Note: the PDK is modified. The flow below ran on IHP SG13G2 with a modified .lib file, in which the cells' delays, pin capacitances and power were randomly rescaled. The results are therefore not those of the original IHP SG13G2. The other PDK files (.lef, .gds, wire RC) are unchanged.

### config.mk
export PLATFORM = ihp-sg13g2
export DESIGN_NAME = vmicro16_uart_rx_apb_flat
export DESIGN_NICKNAME = d
export VERILOG_FILES = /design/src/rtl/vmicro16_uart_rx_apb_pkg.sv /design/src/rtl/vmicro16_uart_rx_apb_if.sv /design/src/rtl/vmicro16_fifo_sync.sv /design/src/rtl/vmicro16_uart_rx_apb.sv /design/src/flat_wrapper.sv
export SDC_FILE = /design/constraint.sdc
export NUM_CORES = 1
export LEC_CHECK = 0
export BUFFER_PORTS_ARGS = -buffer_cell sg13g2_buf_2
export CELL_PAD_IN_SITES_DETAIL_PLACEMENT = 1
export CELL_PAD_IN_SITES_GLOBAL_PLACEMENT = 2
export CORE_MARGIN = 20
export CORE_UTILIZATION = 40
export DETAILED_ROUTE_END_ITERATION = 16
export GPL_TIMING_DRIVEN = 0
export HOLD_SLACK_MARGIN = 0.06
export LIB_FILES = /design/modified/sg13g2_stdcell_typ_1p20V_25C.lib
export PLACE_DENSITY_LB_ADDON = 0.1
export SLEW_MARGIN = 15
export SYNTH_ARGS = -nofsm -noshare
export SYNTH_HDL_FRONTEND = slang
export SYNTH_SLANG_ARGS = --single-unit
### constraint.sdc
create_clock -name clk -period 3.13 [get_ports clk]
set_clock_uncertainty 0.05 [all_clocks]
set_input_delay 0.313 -clock clk [delete_from_list [all_inputs] [get_ports clk]]
set_output_delay 0.313 -clock clk [all_outputs]
set_load 0.02 [all_outputs]
### src/rtl/vmicro16_uart_rx_apb_pkg.sv
// Shared configuration for the APB UART receiver: register map, status bits, slave index.
package vmicro16_uart_rx_apb_pkg;
    localparam int DATA_WIDTH = 16;

    // UART1 takes the next free select line on the peripheral bus.
    localparam int APB_PSELX_UART1 = 8;
    localparam int SLAVES          = 9;

    localparam logic [1:0] UART_RX_ADDR_DATA   = 2'd0;
    localparam logic [1:0] UART_RX_ADDR_STATUS = 2'd1;
    localparam logic [1:0] UART_RX_ADDR_COUNT  = 2'd2;

    localparam int UART_RX_STAT_NEMPTY = 0;
    localparam int UART_RX_STAT_FULL   = 1;
    localparam int UART_RX_STAT_OVR    = 2;
    localparam int UART_RX_STAT_FERR   = 3;

    function automatic int clks_per_bit(input int clk_hz, input int baud);
        return clk_hz / baud;
    endfunction
endpackage

### src/rtl/vmicro16_uart_rx_apb_if.sv
// APB slave-side signal bundle for the UART receiver.
interface vmicro16_uart_rx_apb_if
    import vmicro16_uart_rx_apb_pkg::*;
#(parameter int DW = DATA_WIDTH);
    logic [1:0]    S_PADDR;
    logic          S_PWRITE;
    logic          S_PSELx;
    logic          S_PENABLE;
    logic [DW-1:0] S_PWDATA;
    logic [DW-1:0] S_PRDATA;
    logic          S_PREADY;

    modport master (output S_PADDR, S_PWRITE, S_PSELx, S_PENABLE, S_PWDATA,
                    input  S_PRDATA, S_PREADY);
    modport slave  (input  S_PADDR, S_PWRITE, S_PSELx, S_PENABLE, S_PWDATA,
                    output S_PRDATA, S_PREADY);
endinterface

### src/rtl/vmicro16_fifo_sync.sv
// Generic synchronous FIFO; head is combinational, push while full succeeds only alongside a pop.
module vmicro16_fifo_sync #(
    parameter int WIDTH = 8,
    parameter int DEPTH = 8
) (
    input  logic                     clk,
    input  logic                     reset,
    input  logic                     i_push,
    input  logic [WIDTH-1:0]         i_data,
    input  logic                     i_pop,
    output logic [WIDTH-1:0]         o_data,
    output logic                     o_full,
    output logic                     o_empty,
    output logic [$clog2(DEPTH):0]   o_count
);
    localparam int AW = $clog2(DEPTH);

    logic [WIDTH-1:0] r_mem [DEPTH];
    logic [AW-1:0]    r_wr;
    logic [AW-1:0]    r_rd;
    logic [AW:0]      r_count;
    logic             w_do_push;
    logic             w_do_pop;

    assign o_full    = (r_count == (AW+1)'(DEPTH));
    assign o_empty   = (r_count == '0);
    assign o_count   = r_count;
    assign o_data    = r_mem[r_rd];
    assign w_do_pop  = i_pop & ~o_empty;
    // When full, the pop frees the slot the push writes into (r_wr == r_rd).
    assign w_do_push = i_push & (~o_full | w_do_pop);

    always_ff @(posedge clk or negedge reset) begin
        if (!reset) begin
            r_wr    <= '0;
            r_rd    <= '0;
            r_count <= '0;
        end else begin
            if (w_do_push) r_wr <= r_wr + AW'(1);
            if (w_do_pop)  r_rd <= r_rd + AW'(1);
            case ({w_do_push, w_do_pop})
                2'b10:   r_count <= r_count + (AW+1)'(1);
                2'b01:   r_count <= r_count - (AW+1)'(1);
                default: r_count <= r_count;
            endcase
        end
    end

    always_ff @(posedge clk) begin
        if (w_do_push) r_mem[r_wr] <= i_data;
    end
endmodule

### src/rtl/vmicro16_uart_rx_apb.sv
// 8N1 UART receiver with a receive FIFO, read by cores as a zero-wait APB slave.
module vmicro16_uart_rx_apb
    import vmicro16_uart_rx_apb_pkg::*;
#(
    parameter int CLK_HZ     = 50_000_000,
    parameter int BAUD       = 115200,
    parameter int FIFO_DEPTH = 8
) (
    input  logic                          clk,
    input  logic                          reset,
    vmicro16_uart_rx_apb_if.slave         apb,
    input  logic                          rx_wire,
    output logic                          irq
);
    localparam int CPB = clks_per_bit(CLK_HZ, BAUD);
    localparam int TW  = $clog2(CPB);
    localparam int CW  = $clog2(FIFO_DEPTH) + 1;
    localparam logic [TW-1:0] T_HALF = TW'(CPB/2 - 1);
    localparam logic [TW-1:0] T_FULL = TW'(CPB - 1);

    typedef enum logic [2:0] {
        S_IDLE, S_START, S_DATA, S_STOP, S_BREAK
    } rx_state_t;

    rx_state_t       r_state;
    logic [TW-1:0]   r_timer;
    logic [2:0]      r_bitidx;
    logic [7:0]      r_shift;
    logic            r_sync1, r_sync2;
    logic            r_ovr, r_ferr;

    logic            w_rx_s;
    logic            w_tick;
    logic            w_push, w_ferr_set;
    logic            w_en, w_rd, w_wr;
    logic            w_pop;
    logic            w_full, w_empty;
    logic [7:0]      w_head;
    logic [CW-1:0]   w_count;
    logic            w_ovr_set;
    logic            w_clr_ovr, w_clr_ferr;
    logic [DATA_WIDTH-1:0] w_prdata;
    logic            w_unused;

    assign w_rx_s = r_sync2;

    always_ff @(posedge clk or negedge reset) begin
        if (!reset) begin
            r_sync1 <= 1'b1;
            r_sync2 <= 1'b1;
        end else begin
            r_sync1 <= rx_wire;
            r_sync2 <= r_sync1;
        end
    end

    assign w_tick     = (r_timer == '0);
    assign w_push     = (r_state == S_STOP) & w_tick & w_rx_s;
    assign w_ferr_set = (r_state == S_STOP) & w_tick & ~w_rx_s;

    always_ff @(posedge clk or negedge reset) begin
        if (!reset) begin
            r_state  <= S_IDLE;
            r_timer  <= '0;
            r_bitidx <= '0;
            r_shift  <= '0;
        end else begin
            case (r_state)
                S_IDLE: if (!w_rx_s) begin
                    r_timer <= T_HALF;
                    r_state <= S_START;
                end
                S_START: if (w_tick) begin
                    if (w_rx_s) r_state <= S_IDLE;
                    else begin
                        r_timer  <= T_FULL;
                        r_bitidx <= '0;
                        r_state  <= S_DATA;
                    end
                end else r_timer <= r_timer - TW'(1);
                S_DATA: if (w_tick) begin
                    r_shift <= {w_rx_s, r_shift[7:1]};
                    r_timer <= T_FULL;
                    if (r_bitidx == 3'd7) r_state <= S_STOP;
                    else                  r_bitidx <= r_bitidx + 3'd1;
                end else r_timer <= r_timer - TW'(1);
                S_STOP: if (w_tick) r_state <= w_rx_s ? S_IDLE : S_BREAK;
                        else        r_timer <= r_timer - TW'(1);
                S_BREAK: if (w_rx_s) r_state <= S_IDLE;
                default: r_state <= S_IDLE;
            endcase
        end
    end

    assign w_en  = apb.S_PSELx & apb.S_PENABLE;
    assign w_rd  = w_en & ~apb.S_PWRITE;
    assign w_wr  = w_en &  apb.S_PWRITE;
    assign w_pop = w_rd & (apb.S_PADDR == UART_RX_ADDR_DATA);

    vmicro16_fifo_sync #(.WIDTH(8), .DEPTH(FIFO_DEPTH)) u_fifo (
        .clk     (clk),
        .reset   (reset),
        .i_push  (w_push),
        .i_data  (r_shift),
        .i_pop   (w_pop),
        .o_data  (w_head),
        .o_full  (w_full),
        .o_empty (w_empty),
        .o_count (w_count)
    );

    // A pop in the same cycle makes room, so only a pop-less push while full is an overrun.
    assign w_ovr_set  = w_push & w_full & ~w_pop;
    assign w_clr_ovr  = w_wr & (apb.S_PADDR == UART_RX_ADDR_STATUS) & apb.S_PWDATA[UART_RX_STAT_OVR];
    assign w_clr_ferr = w_wr & (apb.S_PADDR == UART_RX_ADDR_STATUS) & apb.S_PWDATA[UART_RX_STAT_FERR];

    always_ff @(posedge clk or negedge reset) begin
        if (!reset) begin
            r_ovr  <= 1'b0;
            r_ferr <= 1'b0;
        end else begin
            r_ovr  <= (r_ovr  & ~w_clr_ovr)  | w_ovr_set;
            r_ferr <= (r_ferr & ~w_clr_ferr) | w_ferr_set;
        end
    end

    always_comb begin
        w_prdata = '0;
        if (w_rd) begin
            case (apb.S_PADDR)
                UART_RX_ADDR_DATA:   if (!w_empty) w_prdata = DATA_WIDTH'(w_head);
                UART_RX_ADDR_STATUS: begin
                    w_prdata[UART_RX_STAT_NEMPTY] = ~w_empty;
                    w_prdata[UART_RX_STAT_FULL]   = w_full;
                    w_prdata[UART_RX_STAT_OVR]    = r_ovr;
                    w_prdata[UART_RX_STAT_FERR]   = r_ferr;
                end
                UART_RX_ADDR_COUNT:  w_prdata = DATA_WIDTH'(w_count);
                default:             w_prdata = '0;
            endcase
        end
    end

    assign apb.S_PRDATA = w_prdata;
    assign apb.S_PREADY = w_en;
    assign irq          = ~w_empty;
    assign w_unused     = ^apb.S_PWDATA;
endmodule

### src/flat_wrapper.sv
// flat-port wrapper written by rule: the top's interface ports become plain ports
module vmicro16_uart_rx_apb_flat import vmicro16_uart_rx_apb_pkg::*;
#(
    parameter int CLK_HZ     = 50_000_000,
    parameter int BAUD       = 115200,
    parameter int FIFO_DEPTH = 8
)
  (clk, reset, rx_wire, irq, apb_S_PADDR, apb_S_PWRITE, apb_S_PSELx, apb_S_PENABLE, apb_S_PWDATA, apb_S_PRDATA, apb_S_PREADY);
  vmicro16_uart_rx_apb_if #(.DW(16)) apb_i ();
  input  logic clk;
  input  logic reset;
  input  logic rx_wire;
  output logic irq;
  input wire logic [$bits(apb_i.S_PADDR)-1:0] apb_S_PADDR;
  input wire logic [$bits(apb_i.S_PWRITE)-1:0] apb_S_PWRITE;
  input wire logic [$bits(apb_i.S_PSELx)-1:0] apb_S_PSELx;
  input wire logic [$bits(apb_i.S_PENABLE)-1:0] apb_S_PENABLE;
  input wire logic [$bits(apb_i.S_PWDATA)-1:0] apb_S_PWDATA;
  output wire logic [$bits(apb_i.S_PRDATA)-1:0] apb_S_PRDATA;
  output wire logic [$bits(apb_i.S_PREADY)-1:0] apb_S_PREADY;
  assign apb_i.S_PADDR = apb_S_PADDR;
  assign apb_i.S_PWRITE = apb_S_PWRITE;
  assign apb_i.S_PSELx = apb_S_PSELx;
  assign apb_i.S_PENABLE = apb_S_PENABLE;
  assign apb_i.S_PWDATA = apb_S_PWDATA;
  assign apb_S_PRDATA = apb_i.S_PRDATA;
  assign apb_S_PREADY = apb_i.S_PREADY;
  vmicro16_uart_rx_apb #(.CLK_HZ(CLK_HZ), .BAUD(BAUD), .FIFO_DEPTH(FIFO_DEPTH)) u_core (.clk(clk), .reset(reset), .apb(apb_i), .rx_wire(rx_wire), .irq(irq));
endmodule
### ihp-sg13g2_excerpts/config.mk
# Excerpt of ihp-sg13g2/config.mk
# A value set with ?= is a default, which the design's own settings replace.
export DONT_USE_CELLS += \
sg13g2_lgcp_1 \
sg13g2_sighold \
sg13g2_slgcp_1 \
sg13g2_dfrbp_2
export IO_PLACER_V ?= Metal2
export IO_PLACER_H ?= Metal3
export CORE_MARGIN ?= 17.5
export PLACE_DENSITY ?= 0.65
export MIN_ROUTING_LAYER    ?= Metal2
export MAX_ROUTING_LAYER    ?= Metal5
### ihp-sg13g2_excerpts/tech.lef
# Excerpt of ihp-sg13g2/lef/sg13g2_tech.lef
LAYER Metal2
  TYPE ROUTING ;
  DIRECTION VERTICAL ;
  PITCH 0.48 ;
  WIDTH 0.20 ;
END Metal2
LAYER Metal3
  TYPE ROUTING ;
  DIRECTION HORIZONTAL ;
  PITCH 0.42 ;
  WIDTH 0.20 ;
END Metal3
LAYER Metal4
  TYPE ROUTING ;
  DIRECTION VERTICAL ;
  PITCH 0.48 ;
  WIDTH 0.20 ;
END Metal4
LAYER Metal5
  TYPE ROUTING ;
  DIRECTION HORIZONTAL ;
  PITCH 0.42 ;
  WIDTH 0.20 ;
END Metal5
# Excerpt of ihp-sg13g2/lef/sg13g2_stdcell.lef
SITE CoreSite
  CLASS CORE ;
  SIZE 0.48 BY 3.78 ;
END CoreSite
### ihp-sg13g2_excerpts/setRC.tcl
# Excerpt of ihp-sg13g2/setRC.tcl
# kohm/um and pF/um, for estimates until the routed wires are extracted.
set_layer_rc -layer Metal2 -resistance 2.53519E-03 -capacitance 1.69121E-04
set_layer_rc -layer Metal3 -resistance 1.54329E-03 -capacitance 1.82832E-04
set_layer_rc -layer Metal4 -resistance 6.31424E-04 -capacitance 1.66454E-04
set_layer_rc -layer Metal5 -resistance 6.84051E-04 -capacitance 8.57431E-05
set_wire_rc -signal -resistance 2.07259E-03 -capacitance 1.73072E-04
set_wire_rc -clock -resistance 2.48603E-03 -capacitance 1.44812E-04
### ihp-sg13g2_excerpts/modified/cells.lib
/* Modified .lib (not the original IHP SG13G2 values) */
/* Excerpt of the modified library that the flow read. Cells: for some kinds of gate, the type with
   the most instances after synthesis (run 1). Some cells of the worst setup path after synthesis
   (run 1) are included. Some of that path's arcs have their delay table, with only the index points
   near the path's slews and loads. Where several tables fit an arc's edges, the slowest sets its
   delay; tables that set no delay on this path are left out. Further tables are examples, with
   their first few index points only. Other cells, attributes and tables are omitted. */
/* /design/modified/sg13g2_stdcell_typ_1p20V_25C.lib (modified) */
library (sg13g2_stdcell_typ_1p20V_25C) {
  delay_model : table_lookup;
  capacitive_load_unit (1,pf);
  leakage_power_unit : "1pW";
  time_unit : "1ns";
  voltage_unit : "1V";
  nom_voltage : 1.2;
  power_lut_template (POWER_7x7ds1) {
    variable_1 : input_transition_time;
    variable_2 : total_output_net_capacitance;
  }
  lu_table_template (TIMING_DELAY_7x7ds1) {
    variable_1 : input_net_transition;
    variable_2 : total_output_net_capacitance;
  }
  power_lut_template (passive_POWER_7x1ds1) {
    variable_1 : input_transition_time;
  }
  cell (sg13g2_a21oi_1) {
    area : 9.072;
    cell_leakage_power : 67.5414;
    pin (Y) {
      direction : "output";
      function : "!((A1*A2)+B1)";
      max_capacitance : 0.3;
      timing () {
        related_pin : "A2";
        timing_sense : negative_unate;
        timing_type : combinational;
        cell_fall (TIMING_DELAY_7x7ds1) {
          index_1 ("0.0186, 0.0966");
          index_2 ("0.001, 0.0234");
          values ( \
            "0.0550953, 0.174186", \
            "0.0913818, 0.221235" \
          );
        }
      }
    }
    pin (A1) {
      direction : "input";
      capacitance : 0.00289336;
      rise_capacitance : 0.00286648;
      fall_capacitance : 0.00292024;
    }
    pin (A2) {
      direction : "input";
      capacitance : 0.00292751;
      rise_capacitance : 0.00297199;
      fall_capacitance : 0.00288303;
    }
    pin (B1) {
      direction : "input";
      capacitance : 0.00276316;
      rise_capacitance : 0.00283085;
      fall_capacitance : 0.00269548;
    }
  }
  cell (sg13g2_and2_1) {
    area : 9.072;
    cell_leakage_power : 79.8138;
    pin (X) {
      direction : "output";
      function : "(A*B)";
      max_capacitance : 0.3;
      timing () {
        related_pin : "A";
        timing_sense : positive_unate;
        timing_type : combinational;
        cell_rise (TIMING_DELAY_7x7ds1) {
          index_1 ("0.0186, 0.0966");
          index_2 ("0.001, 0.0234");
          values ( \
            "0.0822089, 0.167502", \
            "0.122124, 0.208624" \
          );
        }
      }
    }
    pin (A) {
      direction : "input";
      capacitance : 0.00249171;
      rise_capacitance : 0.00249348;
      fall_capacitance : 0.00248993;
    }
    pin (B) {
      direction : "input";
      capacitance : 0.0024854;
      rise_capacitance : 0.00253771;
      fall_capacitance : 0.00243309;
    }
  }
  cell (sg13g2_buf_2) {
    area : 9.072;
    pin (X) {
      direction : "output";
      function : "A";
      max_capacitance : 0.6;
      timing () {
        related_pin : "A";
        timing_sense : positive_unate;
        timing_type : combinational;
        cell_rise (TIMING_DELAY_7x7ds1) {
          index_1 ("0.0186, 0.0966, 0.174, 0.3294");
          index_2 ("0.078, 0.1296");
          values ( \
            "0.181865, 0.258852", \
            "0.223031, 0.299965", \
            "0.250608, 0.327637", \
            "0.291883, 0.368464" \
          );
        }
      }
    }
    pin (A) {
      direction : "input";
      capacitance : 0.00288119;
      rise_capacitance : 0.0029293;
      fall_capacitance : 0.00283307;
    }
  }
  cell (sg13g2_buf_4) {
    area : 14.5152;
    cell_leakage_power : 148.436;
    pin (X) {
      direction : "output";
      function : "A";
      max_capacitance : 1.2;
      internal_power () {
        related_pin : "A";
        rise_power (POWER_7x7ds1) {
          index_1 ("0.0186, 0.0966, 0.174");
          index_2 ("0.001, 0.0936, 0.156");
          values ( \
            "0.0141714, 0.0155705, 0.0156819", \
            "0.0139638, 0.0149395, 0.0151806", \
            "0.0141818, 0.01474, 0.0148899" \
          );
        }
      }
    }
    pin (A) {
      direction : "input";
      capacitance : 0.00407237;
      rise_capacitance : 0.00424512;
      fall_capacitance : 0.00389962;
    }
  }
  cell (sg13g2_dfrbpq_1) {
    area : 48.9888;
    cell_leakage_power : 393.097;
    pin (Q) {
      direction : "output";
      function : "IQ";
      max_capacitance : 0.3;
      timing () {
        related_pin : "CLK";
        timing_sense : non_unate;
        timing_type : rising_edge;
        cell_rise (TIMING_DELAY_7x7ds1) {
          index_1 ("0.0186, 0.0966");
          index_2 ("0.001, 0.0234");
          values ( \
            "0.167254, 0.237065", \
            "0.207455, 0.277881" \
          );
        }
      }
    }
    pin (CLK) {
      direction : "input";
      capacitance : 0.00279738;
      rise_capacitance : 0.00299904;
      fall_capacitance : 0.0025621;
      internal_power () {
        rise_power (passive_POWER_7x1ds1) {
          index_1 ("0.0186, 0.0966, 0.174");
          values ( \
            "0.012041, 0.0116199, 0.0116487" \
          );
        }
      }
    }
    pin (D) {
      direction : "input";
      capacitance : 0.00143382;
      rise_capacitance : 0.00142363;
      fall_capacitance : 0.00144402;
    }
    pin (RESET_B) {
      direction : "input";
      capacitance : 0.00513753;
      rise_capacitance : 0.00514756;
      fall_capacitance : 0.00512916;
    }
    ff (IQ,IQN) {
      clear : "RESET_B'";
      clocked_on : "CLK";
      next_state : "D";
    }
  }
  cell (sg13g2_inv_1) {
    area : 5.4432;
    cell_leakage_power : 35.9118;
    pin (Y) {
      direction : "output";
      function : "!(A)";
      max_capacitance : 0.3;
      timing () {
        related_pin : "A";
        timing_sense : negative_unate;
        timing_type : combinational;
        cell_rise (TIMING_DELAY_7x7ds1) {
          index_1 ("0.0186, 0.0966, 0.174");
          index_2 ("0.001, 0.0234");
          values ( \
            "0.0255002, 0.105272", \
            "0.0493934, 0.15795", \
            "0.0613295, 0.199677" \
          );
        }
      }
    }
    pin (A) {
      direction : "input";
      capacitance : 0.00410045;
      rise_capacitance : 0.00417446;
      fall_capacitance : 0.00402647;
    }
  }
  cell (sg13g2_mux2_1) {
    area : 18.144;
    cell_leakage_power : 152.73;
    pin (X) {
      direction : "output";
      function : "(!S*A0)+(S*A1)";
      max_capacitance : 0.3;
      internal_power () {
        related_pin : "S";
        rise_power (POWER_7x7ds1) {
          index_1 ("0.0186, 0.0966, 0.174");
          index_2 ("0.001, 0.0234");
          values ( \
            "0.0087137, 0.00907908", \
            "0.00862601, 0.00897286", \
            "0.00859606, 0.00887494" \
          );
        }
      }
    }
    pin (A0) {
      direction : "input";
      capacitance : 0.00397619;
      rise_capacitance : 0.0040369;
      fall_capacitance : 0.00391545;
    }
    pin (A1) {
      direction : "input";
      capacitance : 0.00412499;
      rise_capacitance : 0.00418547;
      fall_capacitance : 0.00406452;
    }
    pin (S) {
      direction : "input";
      capacitance : 0.00722194;
      rise_capacitance : 0.00728812;
      fall_capacitance : 0.00715576;
    }
  }
  cell (sg13g2_mux4_1) {
    area : 38.1024;
    pin (X) {
      direction : "output";
      function : "(A0*(!S0*!S1))+(A1*(S0*!S1))+(A2*(!S0*S1))+(A3*(S0*S1))";
      max_capacitance : 0.3;
      timing () {
        related_pin : "S0";
        timing_sense : negative_unate;
        timing_type : combinational;
        when : "(A2 * !A3 * S1)";
        cell_fall (TIMING_DELAY_7x7ds1) {
          index_1 ("0.174, 0.3294, 0.6408");
          index_2 ("0.001, 0.0234");
          values ( \
            "0.37135, 0.486772", \
            "0.424493, 0.539642", \
            "0.503888, 0.61942" \
          );
        }
      }
    }
    pin (A0) {
      direction : "input";
      capacitance : 0.00397883;
      rise_capacitance : 0.00404101;
      fall_capacitance : 0.00391666;
    }
    pin (A1) {
      direction : "input";
      capacitance : 0.00394643;
      rise_capacitance : 0.00400479;
      fall_capacitance : 0.00388808;
    }
    pin (A2) {
      direction : "input";
      capacitance : 0.0039769;
      rise_capacitance : 0.0040366;
      fall_capacitance : 0.0039172;
    }
    pin (A3) {
      direction : "input";
      capacitance : 0.00406522;
      rise_capacitance : 0.00412325;
      fall_capacitance : 0.00400717;
    }
    pin (S0) {
      direction : "input";
      capacitance : 0.0117958;
      rise_capacitance : 0.0140578;
      fall_capacitance : 0.00953367;
    }
    pin (S1) {
      direction : "input";
      capacitance : 0.00717581;
      rise_capacitance : 0.00725482;
      fall_capacitance : 0.0070968;
    }
  }
  cell (sg13g2_nand2_1) {
    area : 7.2576;
    cell_leakage_power : 51.9972;
    pin (Y) {
      direction : "output";
      function : "!(A*B)";
      max_capacitance : 0.3;
    }
    pin (A) {
      direction : "input";
      capacitance : 0.00291479;
      rise_capacitance : 0.00295692;
      fall_capacitance : 0.00287266;
    }
    pin (B) {
      direction : "input";
      capacitance : 0.0030079;
      rise_capacitance : 0.00312699;
      fall_capacitance : 0.0028888;
    }
  }
  cell (sg13g2_nand2b_1) {
    area : 9.072;
    pin (Y) {
      direction : "output";
      function : "!(!A_N*B)";
      max_capacitance : 0.3;
      timing () {
        related_pin : "B";
        timing_sense : negative_unate;
        timing_type : combinational;
        cell_rise (TIMING_DELAY_7x7ds1) {
          index_1 ("0.0186, 0.0966");
          index_2 ("0.001, 0.0234");
          values ( \
            "0.0206638, 0.0714849", \
            "0.041348, 0.105724" \
          );
        }
      }
    }
    pin (A_N) {
      direction : "input";
      capacitance : 0.0022646;
      rise_capacitance : 0.00229482;
      fall_capacitance : 0.00223438;
    }
    pin (B) {
      direction : "input";
      capacitance : 0.00305562;
      rise_capacitance : 0.00317515;
      fall_capacitance : 0.00293611;
    }
  }
  cell (sg13g2_nor2_1) {
    area : 7.2576;
    cell_leakage_power : 53.071;
    pin (Y) {
      direction : "output";
      function : "!(A+B)";
      max_capacitance : 0.3;
      timing () {
        related_pin : "A";
        timing_sense : negative_unate;
        timing_type : combinational;
        cell_rise (TIMING_DELAY_7x7ds1) {
          index_1 ("0.0186, 0.0966");
          index_2 ("0.001, 0.0234, 0.039");
          values ( \
            "0.0578881, 0.238625, 0.36252", \
            "0.0905426, 0.281575, 0.405887" \
          );
        }
      }
    }
    pin (A) {
      direction : "input";
      capacitance : 0.0040441;
      rise_capacitance : 0.0040062;
      fall_capacitance : 0.00408201;
    }
    pin (B) {
      direction : "input";
      capacitance : 0.00388235;
      rise_capacitance : 0.00398038;
      fall_capacitance : 0.0037843;
    }
  }
  cell (sg13g2_o21ai_1) {
    area : 9.072;
    cell_leakage_power : 74.7176;
    pin (Y) {
      direction : "output";
      function : "!((A1+A2)*B1)";
      max_capacitance : 0.3;
      timing () {
        related_pin : "A1";
        timing_sense : negative_unate;
        timing_type : combinational;
        cell_rise (TIMING_DELAY_7x7ds1) {
          index_1 ("0.0186, 0.0966");
          index_2 ("0.001, 0.0234");
          values ( \
            "0.0521364, 0.174429", \
            "0.0743717, 0.199705" \
          );
        }
      }
    }
    pin (A1) {
      direction : "input";
      capacitance : 0.00337155;
      rise_capacitance : 0.00346418;
      fall_capacitance : 0.00327892;
    }
    pin (A2) {
      direction : "input";
      capacitance : 0.0033406;
      rise_capacitance : 0.00352754;
      fall_capacitance : 0.00315366;
    }
    pin (B1) {
      direction : "input";
      capacitance : 0.00320963;
      rise_capacitance : 0.00329962;
      fall_capacitance : 0.00311964;
    }
  }
  cell (sg13g2_or4_2) {
    area : 16.3296;
    cell_leakage_power : 68.034;
    pin (X) {
      direction : "output";
      function : "(A+B+C+D)";
      max_capacitance : 0.6;
      timing () {
        related_pin : "A";
        timing_sense : positive_unate;
        timing_type : combinational;
        cell_rise (TIMING_DELAY_7x7ds1) {
          index_1 ("0.0186, 0.0966");
          index_2 ("0.001, 0.0468, 0.078");
          values ( \
            "0.0613948, 0.121136, 0.156177", \
            "0.0972482, 0.157187, 0.192199" \
          );
        }
      }
    }
    pin (A) {
      direction : "input";
      capacitance : 0.00364645;
      rise_capacitance : 0.00366161;
      fall_capacitance : 0.00363127;
    }
    pin (B) {
      direction : "input";
      capacitance : 0.00354308;
      rise_capacitance : 0.00358868;
      fall_capacitance : 0.00349749;
    }
    pin (C) {
      direction : "input";
      capacitance : 0.00349817;
      rise_capacitance : 0.00356735;
      fall_capacitance : 0.00342899;
    }
    pin (D) {
      direction : "input";
      capacitance : 0.00337685;
      rise_capacitance : 0.00352613;
      fall_capacitance : 0.00322757;
    }
  }
  cell (sg13g2_tiehi) {
    area : 7.2576;
    cell_leakage_power : 47.6142;
    pin (L_HI) {
      direction : "output";
      function : "1";
    }
  }
  cell (sg13g2_xnor2_1) {
    area : 14.5152;
    cell_leakage_power : 97.3835;
    pin (Y) {
      direction : "output";
      function : "!(A^B)";
      max_capacitance : 0.3;
      timing () {
        related_pin : "A";
        timing_sense : non_unate;
        timing_type : combinational;
        cell_rise (TIMING_DELAY_7x7ds1) {
          index_1 ("0.0186, 0.0966");
          index_2 ("0.001, 0.0234");
          values ( \
            "0.0641874, 0.21997", \
            "0.0966866, 0.257928" \
          );
        }
      }
    }
    pin (A) {
      direction : "input";
      capacitance : 0.00837647;
      rise_capacitance : 0.00842592;
      fall_capacitance : 0.00832701;
    }
    pin (B) {
      direction : "input";
      capacitance : 0.00758158;
      rise_capacitance : 0.00761332;
      fall_capacitance : 0.00754984;
    }
  }
}
# results with the modified .lib
### The excerpt's cells in the synthesized netlist (run 1)

Cells by type
* dfrbpq_1: number 101, total area 4947.9 µm²
* mux2_1: number 78, total area 1415.2 µm²
* nand2_1: number 26, total area 188.7 µm²
* buf_4: number 23, total area 333.8 µm²
* a21oi_1: number 20, total area 181.4 µm²
* o21ai_1: number 20, total area 181.4 µm²
* mux4_1: number 16, total area 609.6 µm²
* inv_1: number 14, total area 76.2 µm²
* nor2_1: number 12, total area 87.1 µm²
* xnor2_1: number 9, total area 130.6 µm²
* buf_2: number 8, total area 72.6 µm²
* and2_1: number 7, total area 63.5 µm²
* nand2b_1: number 7, total area 63.5 µm²
* or4_2: number 3, total area 49.0 µm²
* tiehi: number 1, total area 7.3 µm²
* types not in the excerpt (24): number 84, total area 1017.5 µm²
* all cells: number 429, total area 9425.5 µm²

### Cell delays on the worst setup path before layout (run 1)

Ideal clock, no wire load.

* path kind: register to output
* clock arrival at the launching flip-flop: 0.0000 ns

Arcs
* dfrbpq_1: pins CLK to Q, transitions rise to rise, input slew 0.0000 ns, load capacitance 0.0029 pF, cell delay 0.1637 ns
* buf_2: pins A to X, transitions rise to rise, input slew 0.0263 ns, load capacitance 0.1294 pF, cell delay 0.2627 ns
* buf_2: pins A to X, transitions rise to rise, input slew 0.2900 ns, load capacitance 0.1129 pF, cell delay 0.3334 ns
* mux4_1: pins S0 to X, transitions rise to fall, input slew 0.2556 ns, load capacitance 0.0029 pF, cell delay 0.4092 ns
* nand2b_1: pins B to Y, transitions fall to rise, input slew 0.0620 ns, load capacitance 0.0030 pF, cell delay 0.0373 ns
* a21oi_1: pins A2 to Y, transitions rise to fall, input slew 0.0280 ns, load capacitance 0.0200 pF, cell delay 0.1616 ns

* data arrival time: 1.3678 ns
* required time: 2.7670 ns
* path slack: 1.3992 ns

# results with the modified .lib
==> impl_metrics.yaml, run 1 <==
setup_path:
  regToRegSetupSlack_ps: 930
  path_cells: "buf_2, buf_1, mux4_1, mux2_1, nand2_1, a21oi_1, buf_2"
  critPathKind: "flop to output pin"
  critical_path.endpoint_type: "output pin"
  crit_buf_inv: 3
  r2r_cells: 8
  required_ps: 2770
  crit_family: "multiplexers"
  r2r_end: "u_core.u_fifo.r_mem[3][1]$_DFFE_PP_"
  critPathMostFrequentCell: "sg13g2_buf_2"
  crit-reg2reg-launch: "u_core.r_timer[0]$_DFFE_PN0P_"
  cpMaxStageDelayCell: "sg13g2_mux4_1"
  critical_path_arrival_ps: 2170
  crit_path_max_fanout: 8
  critPathMaxStageDelay_ps: 530
  cp-start-kind: "flop"
synthesis:
  synth-warning-count: 1
  ys_types: 39
  syn-mean-instance-area_um2: 22.0
  ys_top_cells_by_area: "sg13g2_dfrbpq_1, sg13g2_mux2_1, sg13g2_mux4_1"
  post_synthesis_instance_area_mm2: 0.00943
  syn_inst: 429
  synth_top_area_share_pct: 52.5
  post_synth_most_frequent_cells: "sg13g2_dfrbpq_1, sg13g2_mux2_1, sg13g2_nand2_1, sg13g2_buf_4"
  synthFlopType: "sg13g2_dfrbpq_1"
  post-synth-top-count-cell: "sg13g2_dfrbpq_1"
  synth_sequential_area_ratio_pct: 52.5
  synth.largest_area_cell: "sg13g2_dfrbpq_1"
  synth_seq_cells: 101
floorplanning:
  die_width_um: 194
  initial_core_util_pct: 41.8
  floorplan.rows: 39
  tap_cells: 0
  core_area_mm2: 0.0226
  die-area_mm2: 0.0374
  boundaryPins: 42
  dieHeight_um: 194
clock_network:
  post_cts_resized: 0
  clock-sinks: 101
  deepest_clock_path_buffer_count: 2
  ctsHtreeMaxLevel: 4
  path_clk_slew_ps: 30
  cts_inserted_buffers: 17
  cts_tree: "built"
  clk_latency_ps: 340
  cts.root.buffer_cell: "sg13g2_buf_8"
timing:
  finalWorstPathRequiredPeriod_ps: 2530
  report.final.slew_viol_count: 0
  tns_ps: 0
  grt_setup_unrepaired: "false"
  final_period_utilization_pct: 80.8
  max_slew.worst_pin.slew_ps: 604
  finalWorstSetupSlack_ps: 601
  timing.final.setup_violations: 0
  timing.final.hold_violations: 0
  slew-limit-headroom_pct: 75.9
  drv_fanout: 1
  achievable-frequency_ghz: 0.395
placed_design:
  dp.cells: 544
  placed_wire_length_estimate_after_detailed_placement_mm: 12.6
  portBuffers: 17
  globalplace.congestion: 0.479
  preCtsSetupSlack_ps: 903
hold_path:
  min_to: "u_core.r_sync2$_DFF_PN1_"
  hold_path.class: "flop to flop"
  hold_crit_start: "u_core.r_sync1$_DFF_PN1_"
  hold_path_depth: 0
finish:
  finalNonFillerCells: 573
  antenna-diode-count: 0
  fillerInstances: 1427
  synthToLayoutAreaGrowth_pct: 18.4
  drive_gt1_share_pct: 16.6
  post-route-util_pct: 49.4
  nets: 588
power:
  netSwitchingFraction_pct: 20.7
  pwr_density_cell_mw_per_mm2: 347
  p_comb_share_pct: 18.0
  part_of_the_total_power_dissipated_in_sequential_elements_pct: 54.6
  power.internal_mw: 3.07
  power.net_switching_uw: 801
  clkPwrFrac_pct: 27.4
  p_leak_nw: 576
  vdd.ir_drop.worst_uv: 2980
routing:
  avgViaCountPerCell: 5.90
  metal2_length_mm: 8.84
  wl_metal4_um: 89
  drt-initial-drc-count: 124
  routed-wl-metal3_mm: 7.97
  final_antenna_net_count: 0
  avgRoutedWirePerCell_um: 29.5
  drt_first_pass_iters: 4
  via_count: 3379
  drt_wl_total_mm: 16.9
  drc: 0
global_route:
  grt_max_degree: 17
  grt_pass1_vias: 3765
  globalRouteTotalUtil_pct: 6.35
  gr-total-overflow: 0
  number_of_antenna_violations_at_the_first_check_in_global_routing: 0
  grt_first_pass_wirelength_mm: 26.2
outcome:
  outcome: "finished, violations left"
  violations_in_the_final_reports: "max-fanout violations"
run:
  cap_violations: 0
==> power groups by stage <==
stage | Combinational (mW) | Clock, mW | Sequential (mW)
final | 0.697 | 1.06 | 2.11
after detailed placement | 0.699 | 0 | 2.13
after CTS | 0.700 | 1.09 | 2.11
after global placement | 0.674 | 0 | 2.13
after floorplan | 0.577 | 0 | 2.11
after global routing | 0.748 | 1.14 | 2.12
==> routing by layer <==
metal	up-vias	part of all wire [%]	global-route usage (%)
Metal5	-	0	0
Metal4	0	0.53	0
Metal3	18	47	10.7
Metal2	1532	52	15.2
Metal1	1829	-	-
==> sequential cells by signal (all words and copies together), names as in the netlist <==
name	flops
u_core.u_fifo.o_count	4
u_core.r_ovr	1
u_core.u_fifo.r_rd	3
u_core.r_ferr	1
u_core.r_sync1	1
u_core.r_sync2	1
u_core.r_state	3
u_core.r_timer	9
u_core.u_fifo.r_wr	3
u_core.r_bitidx	3
u_core.u_fifo.r_mem	64
u_core.r_shift	8
==> through the flow <==
stage / cell area, um^2 / hold slack, ps / total power, mW
after global routing: 11200 / 168 / 4.01
final: 11200 / 163 / 3.87
after CTS: 11200 / 163 / 3.90
after detailed placement: 10300 / 153 / 2.83
after global placement: 10100 / 151 / 2.80
after floorplan: 9930 / 147 / 2.69
==> cells in the final DEF (no fill, tap or decap), drive strengths merged <==
master,instances
buf,119
dfrbpq,101
mux2,79
tiehi,64
nand2,26
a21oi,21
o21ai,20
mux4,16
inv,14
nor2,13
a22oi,9
nand3,9
xnor2,9
tielo,8
nor3,8
and2,7
nand2b,7
nand4,7
nor4,7
nor2b,6
or4,6
a21o,5
or3,3
nand3b,2
and3,2
or2,2
and4,1
a221oi,1
dlygate4sd3,1
==> logic make-up (layout without fill, tap and decap cells) <==
| family | after synthesis | count (layout) | share of synthesized area (%) |
|---|---|---|---|
| other | 2 | 72 | 0.154 |
| DFF | 101 | 101 | 52.5 |
| muxes | 95 | 95 | 21.7 |
| xor gates and xnor gates | 9 | 9 | 1.39 |
| buffers and inverters | 60 | 134 | 7.03 |
| AOI/OAI and AO/OA | 56 | 56 | 5.91 |
| and+or+nand+nor | 106 | 106 | 11.3 |
==> worst max-delay path by stage <==
stage                                           start         endpoint  cells after the start
finish              u_core.u_fifo.r_rd[0]$_DFFE_PN0P_  apb_S_PRDATA[3]                      7
global route        u_core.u_fifo.r_rd[0]$_DFFE_PN0P_  apb_S_PRDATA[3]                      7
CTS                 u_core.u_fifo.r_rd[0]$_DFFE_PN0P_  apb_S_PRDATA[2]                      7
floorplan           u_core.u_fifo.r_rd[0]$_DFFE_PN0P_  apb_S_PRDATA[4]                      5
global placement    u_core.u_fifo.r_rd[0]$_DFFE_PN0P_  apb_S_PRDATA[7]                      6
detailed placement  u_core.u_fifo.r_rd[0]$_DFFE_PN0P_  apb_S_PRDATA[2]                      7
==> timing repair <==
| item | CTS | global route |
|---|---|---|
| hold buffers | 1 | 0 |
| endpoints found under the hold margin | 1 | 0 |
| setup buffers | 0 | 0 |
==> final cells by class <==
| type | instances | area (um^2) | share of cell area, % |
|---|---|---|---|
| plain buffers | 46 | 586 | 5.25 |
| clock buffers | 28 | 849 | 7.61 |
| inverters | 14 | 76.2 | 0.683 |
| multi-input cells | 266 | 3800 | 34.1 |
| flip-flops and latches | 101 | 4950 | 44.3 |
| tie cells | 72 | 523 | 4.68 |
| repair buffers | 46 | 374 | 3.35 |
(Power assumes the default switching activity.)
==> inputs of run 2 (changes only) <==
Settings changed: CORE_UTILIZATION 40 to 39.
Clock period 3.13 ns to 2.15 ns, I/O delays scaled along.
# results with the modified .lib
==> run 2 against run 1 <==
  * The run still ends with max-fanout violations unresolved
  * Register-to-register slack worse by 780 ps
  * Global-route usage decreased by 0.084 points
  * Sequential power rose by 45%
  * Wire length up 0.15%
  * Highest routed layer unchanged
==> impl_metrics.yaml, run 2 (same netlist as run 1, synthesis figures left out) <==
outcome:
  outcome: "finished, violations left"
  violations_in_the_final_reports: "max-fanout violations"
setup_path:
  critical_path_arrival_ps: 2150
  cp-start-kind: "flop"
  crit_path_max_fanout: 8
  crit_buf_inv: 3
  critPathKind: "flop to flop"
  required_ps: 2300
  critPathMaxStageDelay_ps: 290
  critical_path.endpoint_type: "flop"
  cpMaxStageDelayCell: "sg13g2_a21o_2"
  path_cells: "buf_4, buf_1, nor2b_1, nand4_1, a21o_2, nor4_2, buf_8, mux2_1"
  crit_family: "simple AND/OR/NAND/NOR gates"
routing:
  drt_wl_total_mm: 16.9
  drc: 0
  drt-initial-drc-count: 160
  avgRoutedWirePerCell_um: 29.5
  drt_first_pass_iters: 4
  final_antenna_net_count: 0
  via_count: 3388
  avgViaCountPerCell: 5.91
placed_design:
  placed_wire_length_estimate_after_detailed_placement_mm: 12.5
  portBuffers: 17
  globalplace.congestion: 0.529
  preCtsSetupSlack_ps: -393
  dpl_cell_area_mm2: 0.0103
finish:
  finish.instance_area_mm2: 0.0112
  commonest_cells_after_routing_fill_and_taps_aside: "sg13g2_dfrbpq_1, sg13g2_mux2_1, sg13g2_tiehi"
  reg_top3: "u_core.u_fifo.r_mem: 64 flops, u_core.r_timer: 9 flops, u_core.r_shift: 8 flops"
  most_frequent_standard_cell_in_the_layout_excluding_fill_and_tap_cells: "sg13g2_dfrbpq_1"
  antenna-diode-count: 0
  fillerInstances: 1479
  regMostFlops: "u_core.u_fifo.r_mem"
  nets: 588
  largest_register_ffs: 64
  multi_input_area_mm2: 0.00380
  drive_gt1_share_pct: 17.6
  sequential_cell_area_mm2: 0.00495
  synthToLayoutAreaGrowth_pct: 19.1
timing:
  achievable-frequency_ghz: 0.500
  slew-limit-headroom_pct: 74.7
  drv_fanout: 1
  tns_ps: 0
  max_slew.worst_pin.slew_ps: 635
  timing.final.setup_violations: 0
  finalWorstPathRequiredPeriod_ps: 2000
  report.final.slew_viol_count: 0
  final_period_utilization_pct: 93.0
  grt_setup_unrepaired: "false"
  timing.final.hold_violations: 0
  finalWorstSetupSlack_ps: 150
hold_path:
  hold_path.class: "primary input to flop"
global_route:
  grt_pass1_vias: 3761
  grt_first_pass_wirelength_mm: 26.8
  number_of_antenna_violations_at_the_first_check_in_global_routing: 0
  grt_max_degree: 17
  gr-total-overflow: 0
  globalRouteTotalUtil_pct: 6.27
clock_network:
  clk_latency_ps: 350
  ctsHtreeMaxLevel: 4
  clock-sinks: 101
  cts_inserted_buffers: 17
  cts_tree: "built"
  deepest_clock_path_buffer_count: 2
  cts.root.buffer_cell: "sg13g2_buf_8"
  path_clk_slew_ps: 30
floorplanning:
  floorplan.rows: 40
  initial_core_util_pct: 40.2
  tap_cells: 0
  die_width_um: 195
  boundaryPins: 42
  dieHeight_um: 195
  die-area_mm2: 0.0382
  core_area_mm2: 0.0234
power:
  p_leak_nw: 616
  pwr_density_cell_mw_per_mm2: 506
  vdd.ir_drop.worst_uv: 7050
  report.power.total_mw: 5.68
run:
  cap_violations: 0
run 2: cell types whose count changed in the layout (fill, tap and decap cells not counted):
| cell | delta |
|---|---|
| sg13g2_buf_1 | -6 |
| sg13g2_buf_8 | +3 |
| sg13g2_buf_2 | +1 |
| sg13g2_buf_4 | +2 |
run 2: through the flow:
stage / hold WS (ps) / std cells / utilization, %
floorplan: 147 / 499 / -
global placement: 148 / 516 / 43.0
detailed placement: 150 / 543 / 43.9
CTS: 62.9 / 572 / 47.7
global route: 86.6 / 573 / 47.9
finish: 89.5 / 573 / 47.9
run 2: report_power, final:
group,total (mW),switching [mW],internal [mW]
registers,3.07,0.0959,2.97
logic,1.06,0.504,0.556
clock network,1.55,0.587,0.963
run 2: worst paths after layout:
path / from / to / slack [ps] / cells after the start
max: u_core.r_state[2]$_DFFE_PN0P_ / u_core.u_fifo.r_mem[1][5]$_DFFE_PP_ / 150 / 8
max reg2reg: u_core.r_state[2]$_DFFE_PN0P_ / u_core.u_fifo.r_mem[1][5]$_DFFE_PP_ / 150 / 8
min reg2reg: u_core.r_sync1$_DFF_PN1_ / u_core.r_sync2$_DFF_PN1_ / 160 / 0
min: apb_S_PWDATA[3] / u_core.r_ferr$_DFF_PN0_ / 90 / 4
max in group asynchronous: reset / u_core.r_shift[7]$_DFFE_PN0P_ / 1200 / 4
min in group asynchronous: reset / u_core.r_sync2$_DFF_PN1_ / 210 / 2
run 2: worst reg2reg max path: stages, from the launching register on:
cell,delay [ps]
sg13g2_dfrbpq_1,180
sg13g2_buf_4,80
sg13g2_buf_1,170
sg13g2_nor2b_1,230
sg13g2_nand4_1,250
sg13g2_a21o_2,290
sg13g2_nor4_2,190
sg13g2_buf_8,180
sg13g2_mux2_1,250
run 2: cell type report:
class | instances | area share [%]
buffer | 46 | 5.27
clock buffer | 28 | 7.57
inverter | 14 | 0.679
multi-input combinational | 266 | 33.9
sequential | 101 | 44.1
tie | 72 | 4.66
timing repair buffer | 46 | 3.86
run 2: what timing repair did:
item / 4_1_cts / 5_1_grt
gates resized for setup: 10 / 4
hold buffers: 1 / 0
hold endpoints to repair: 1 / 0
endpoints found under the setup margin: 15 / 5
setup buffers: 0 / 1
pin swaps: 0 / 1
run 2: metal layers:
metal	routed length, um	global-route usage, %
Metal5	0	0
Metal4	89	0
Metal3	7880	10.3
Metal2	8960	15.3
==> inputs of run 3 (changes only) <==
Settings changed: CORE_UTILIZATION 39 to 40.
Clock period 2.15 ns to 2.3 ns, I/O delays scaled along.
# results with the modified .lib
==> run 3 against run 2 <==
  * The run still ends with max-fanout violations unresolved
  * Critical path depth down 1
  * Setup slack worse by 37 ps
  * Non-clock buffer count unchanged
  * Wire length down 0.15%
  * Cell count unchanged
  * Sequential share of layout area up 0.22 points
  * Die area down 2.0%
  * Hold slack better by 18 ps
  * Via count down 0.53%
  * Highest routed layer unchanged
==> impl_metrics.yaml, run 3 (same netlist as run 1, synthesis figures left out) <==
finish:
  fillerInstances: 1428
  nets: 588
  finish.instance_area_mm2: 0.0112
  antenna-diode-count: 0
  drive_gt1_share_pct: 17.5
  most_frequent_standard_cell_in_the_layout_excluding_fill_and_tap_cells: "sg13g2_dfrbpq_1"
  regMostFlops: "u_core.u_fifo.r_mem"
  reg_top3: "u_core.u_fifo.r_mem: 64 flops, u_core.r_timer: 9 flops, u_core.r_shift: 8 flops"
  largest_register_ffs: 64
  commonest_cells_after_routing_fill_and_taps_aside: "sg13g2_dfrbpq_1, sg13g2_mux2_1, sg13g2_tiehi"
  synthToLayoutAreaGrowth_pct: 18.5
placed_design:
  dpl_cell_area_mm2: 0.0103
  placed_wire_length_estimate_after_detailed_placement_mm: 12.6
  globalplace.congestion: 0.479
  portBuffers: 17
routing:
  final_antenna_net_count: 0
  wl_metal4_um: 74
  avgRoutedWirePerCell_um: 29.5
  drt_wl_total_mm: 16.9
  drt-initial-drc-count: 117
  drt_first_pass_iters: 4
  drc: 0
  metal2_length_mm: 8.85
  via_count: 3370
  routed-wl-metal3_mm: 7.98
  avgViaCountPerCell: 5.88
clock_network:
  cts_inserted_buffers: 17
  ctsHtreeMaxLevel: 4
  clk_latency_ps: 340
  path_clk_slew_ps: 30
  clock-sinks: 101
  cts.root.buffer_cell: "sg13g2_buf_8"
  cts_tree: "built"
  deepest_clock_path_buffer_count: 2
floorplanning:
  tap_cells: 0
  dieHeight_um: 194
  core_area_mm2: 0.0226
  initial_core_util_pct: 41.8
  floorplan.rows: 39
  boundaryPins: 42
  die-area_mm2: 0.0374
  die_width_um: 194
outcome:
  violations_in_the_final_reports: "max-fanout violations"
  outcome: "finished, violations left"
global_route:
  grt_pass1_vias: 3763
  grt_first_pass_wirelength_mm: 26.2
  globalRouteTotalUtil_pct: 6.35
  grt_max_degree: 17
  gr-total-overflow: 0
  number_of_antenna_violations_at_the_first_check_in_global_routing: 0
power:
  p_leak_nw: 575
  pwr_density_cell_mw_per_mm2: 472
  vdd.ir_drop.worst_uv: 4060
  report.power.total_mw: 5.26
setup_path:
  critPathKind: "flop to output pin"
  regToRegSetupSlack_ps: 220
  worstSetupStartpoint: "u_core.u_fifo.r_rd[0]$_DFFE_PN0P_"
  crit-reg2reg-launch: "u_core.r_state[2]$_DFFE_PN0P_"
  crit_path_max_fanout: 8
  critical_path_arrival_ps: 1910
  critical_path.endpoint_type: "output pin"
  required_ps: 2020
  cp-start-kind: "flop"
timing:
  tns_ps: 0
  achievable-frequency_ghz: 0.457
  report.final.slew_viol_count: 0
  final_period_utilization_pct: 95.1
  slew-limit-headroom_pct: 76.1
  timing.final.hold_violations: 0
  finalWorstPathRequiredPeriod_ps: 2190
  drv_fanout: 1
  max_slew.worst_pin.slew_ps: 598
  grt_setup_unrepaired: "false"
  timing.final.setup_violations: 0
run:
  cap_violations: 0
hold_path:
  hold_crit_start: "apb_S_PWDATA[3]"
  hold_path.class: "primary input to flop"
[run 3: repair_timing]
item	CTS	global route
gates resized for setup	2	3
hold buffers	1	0
pin swaps	0	0
hold endpoints to repair	1	0
endpoints found under the setup margin	7	4
setup buffers	0	0
[run 3: critical path: stages (launching register included)]
cell and delay (ps):
sg13g2_dfrbpq_1 180, sg13g2_buf_2 120, sg13g2_buf_2 300, sg13g2_mux4_1 450
sg13g2_mux2_1 250, sg13g2_nand2_1 50, sg13g2_a21oi_1 80, sg13g2_buf_2 130
[run 3: area by class of cell]
type / count / area (um^2) / area share [%]
clock buffer: 28 / 849 / 7.60
inverter: 14 / 76.2 / 0.682
timing repair buffer: 46 / 383 / 3.43
sequential: 101 / 4950 / 44.3
tie: 72 / 523 / 4.68
buffer: 46 / 586 / 5.25
multi-input combinational: 266 / 3800 / 34.0
[run 3: worst paths after layout]
path / to / cells past startpoint
max in group asynchronous: u_core.r_state[2]$_DFFE_PN0P_ / 5
worst min register to register: u_core.r_sync2$_DFF_PN1_ / 0
min in group asynchronous: u_core.r_state[0]$_DFFE_PN0P_ / 3
worst max-delay path: apb_S_PRDATA[3] / 7
worst min-delay path: u_core.r_ferr$_DFF_PN0_ / 4
worst max register to register: u_core.u_fifo.r_mem[1][4]$_DFFE_PP_ / 8
[run 3: power by group]
part           internal (mW)  total (mW)  switching (mW)
combinational          0.494       0.946           0.452
clock                  0.899        1.44           0.545
sequential              2.78        2.87          0.0954
total                   4.17        5.26            1.09
[run 3: through the flow]
stage	utilization (%)	worst slack [ps]	instances	hold WS (ps)
6_report	49.5	114	573	108
5_1_grt	49.5	4.06	573	127
4_1_cts	49.4	31.7	573	88.5
3_5_place_dp	45.6	106	544	153
3_3_place_gp	44.7	379	516	151
2_1_floorplan	-	652	499	147
[run 3: routing by layer]
layer	track usage (%)	part of all wire, %	vias to the layer above
Metal4	0	0.44	0
Metal2	15.2	52	1531
Metal5	0	0	-
Metal3	10.7	47	14
Metal1	-	-	1825
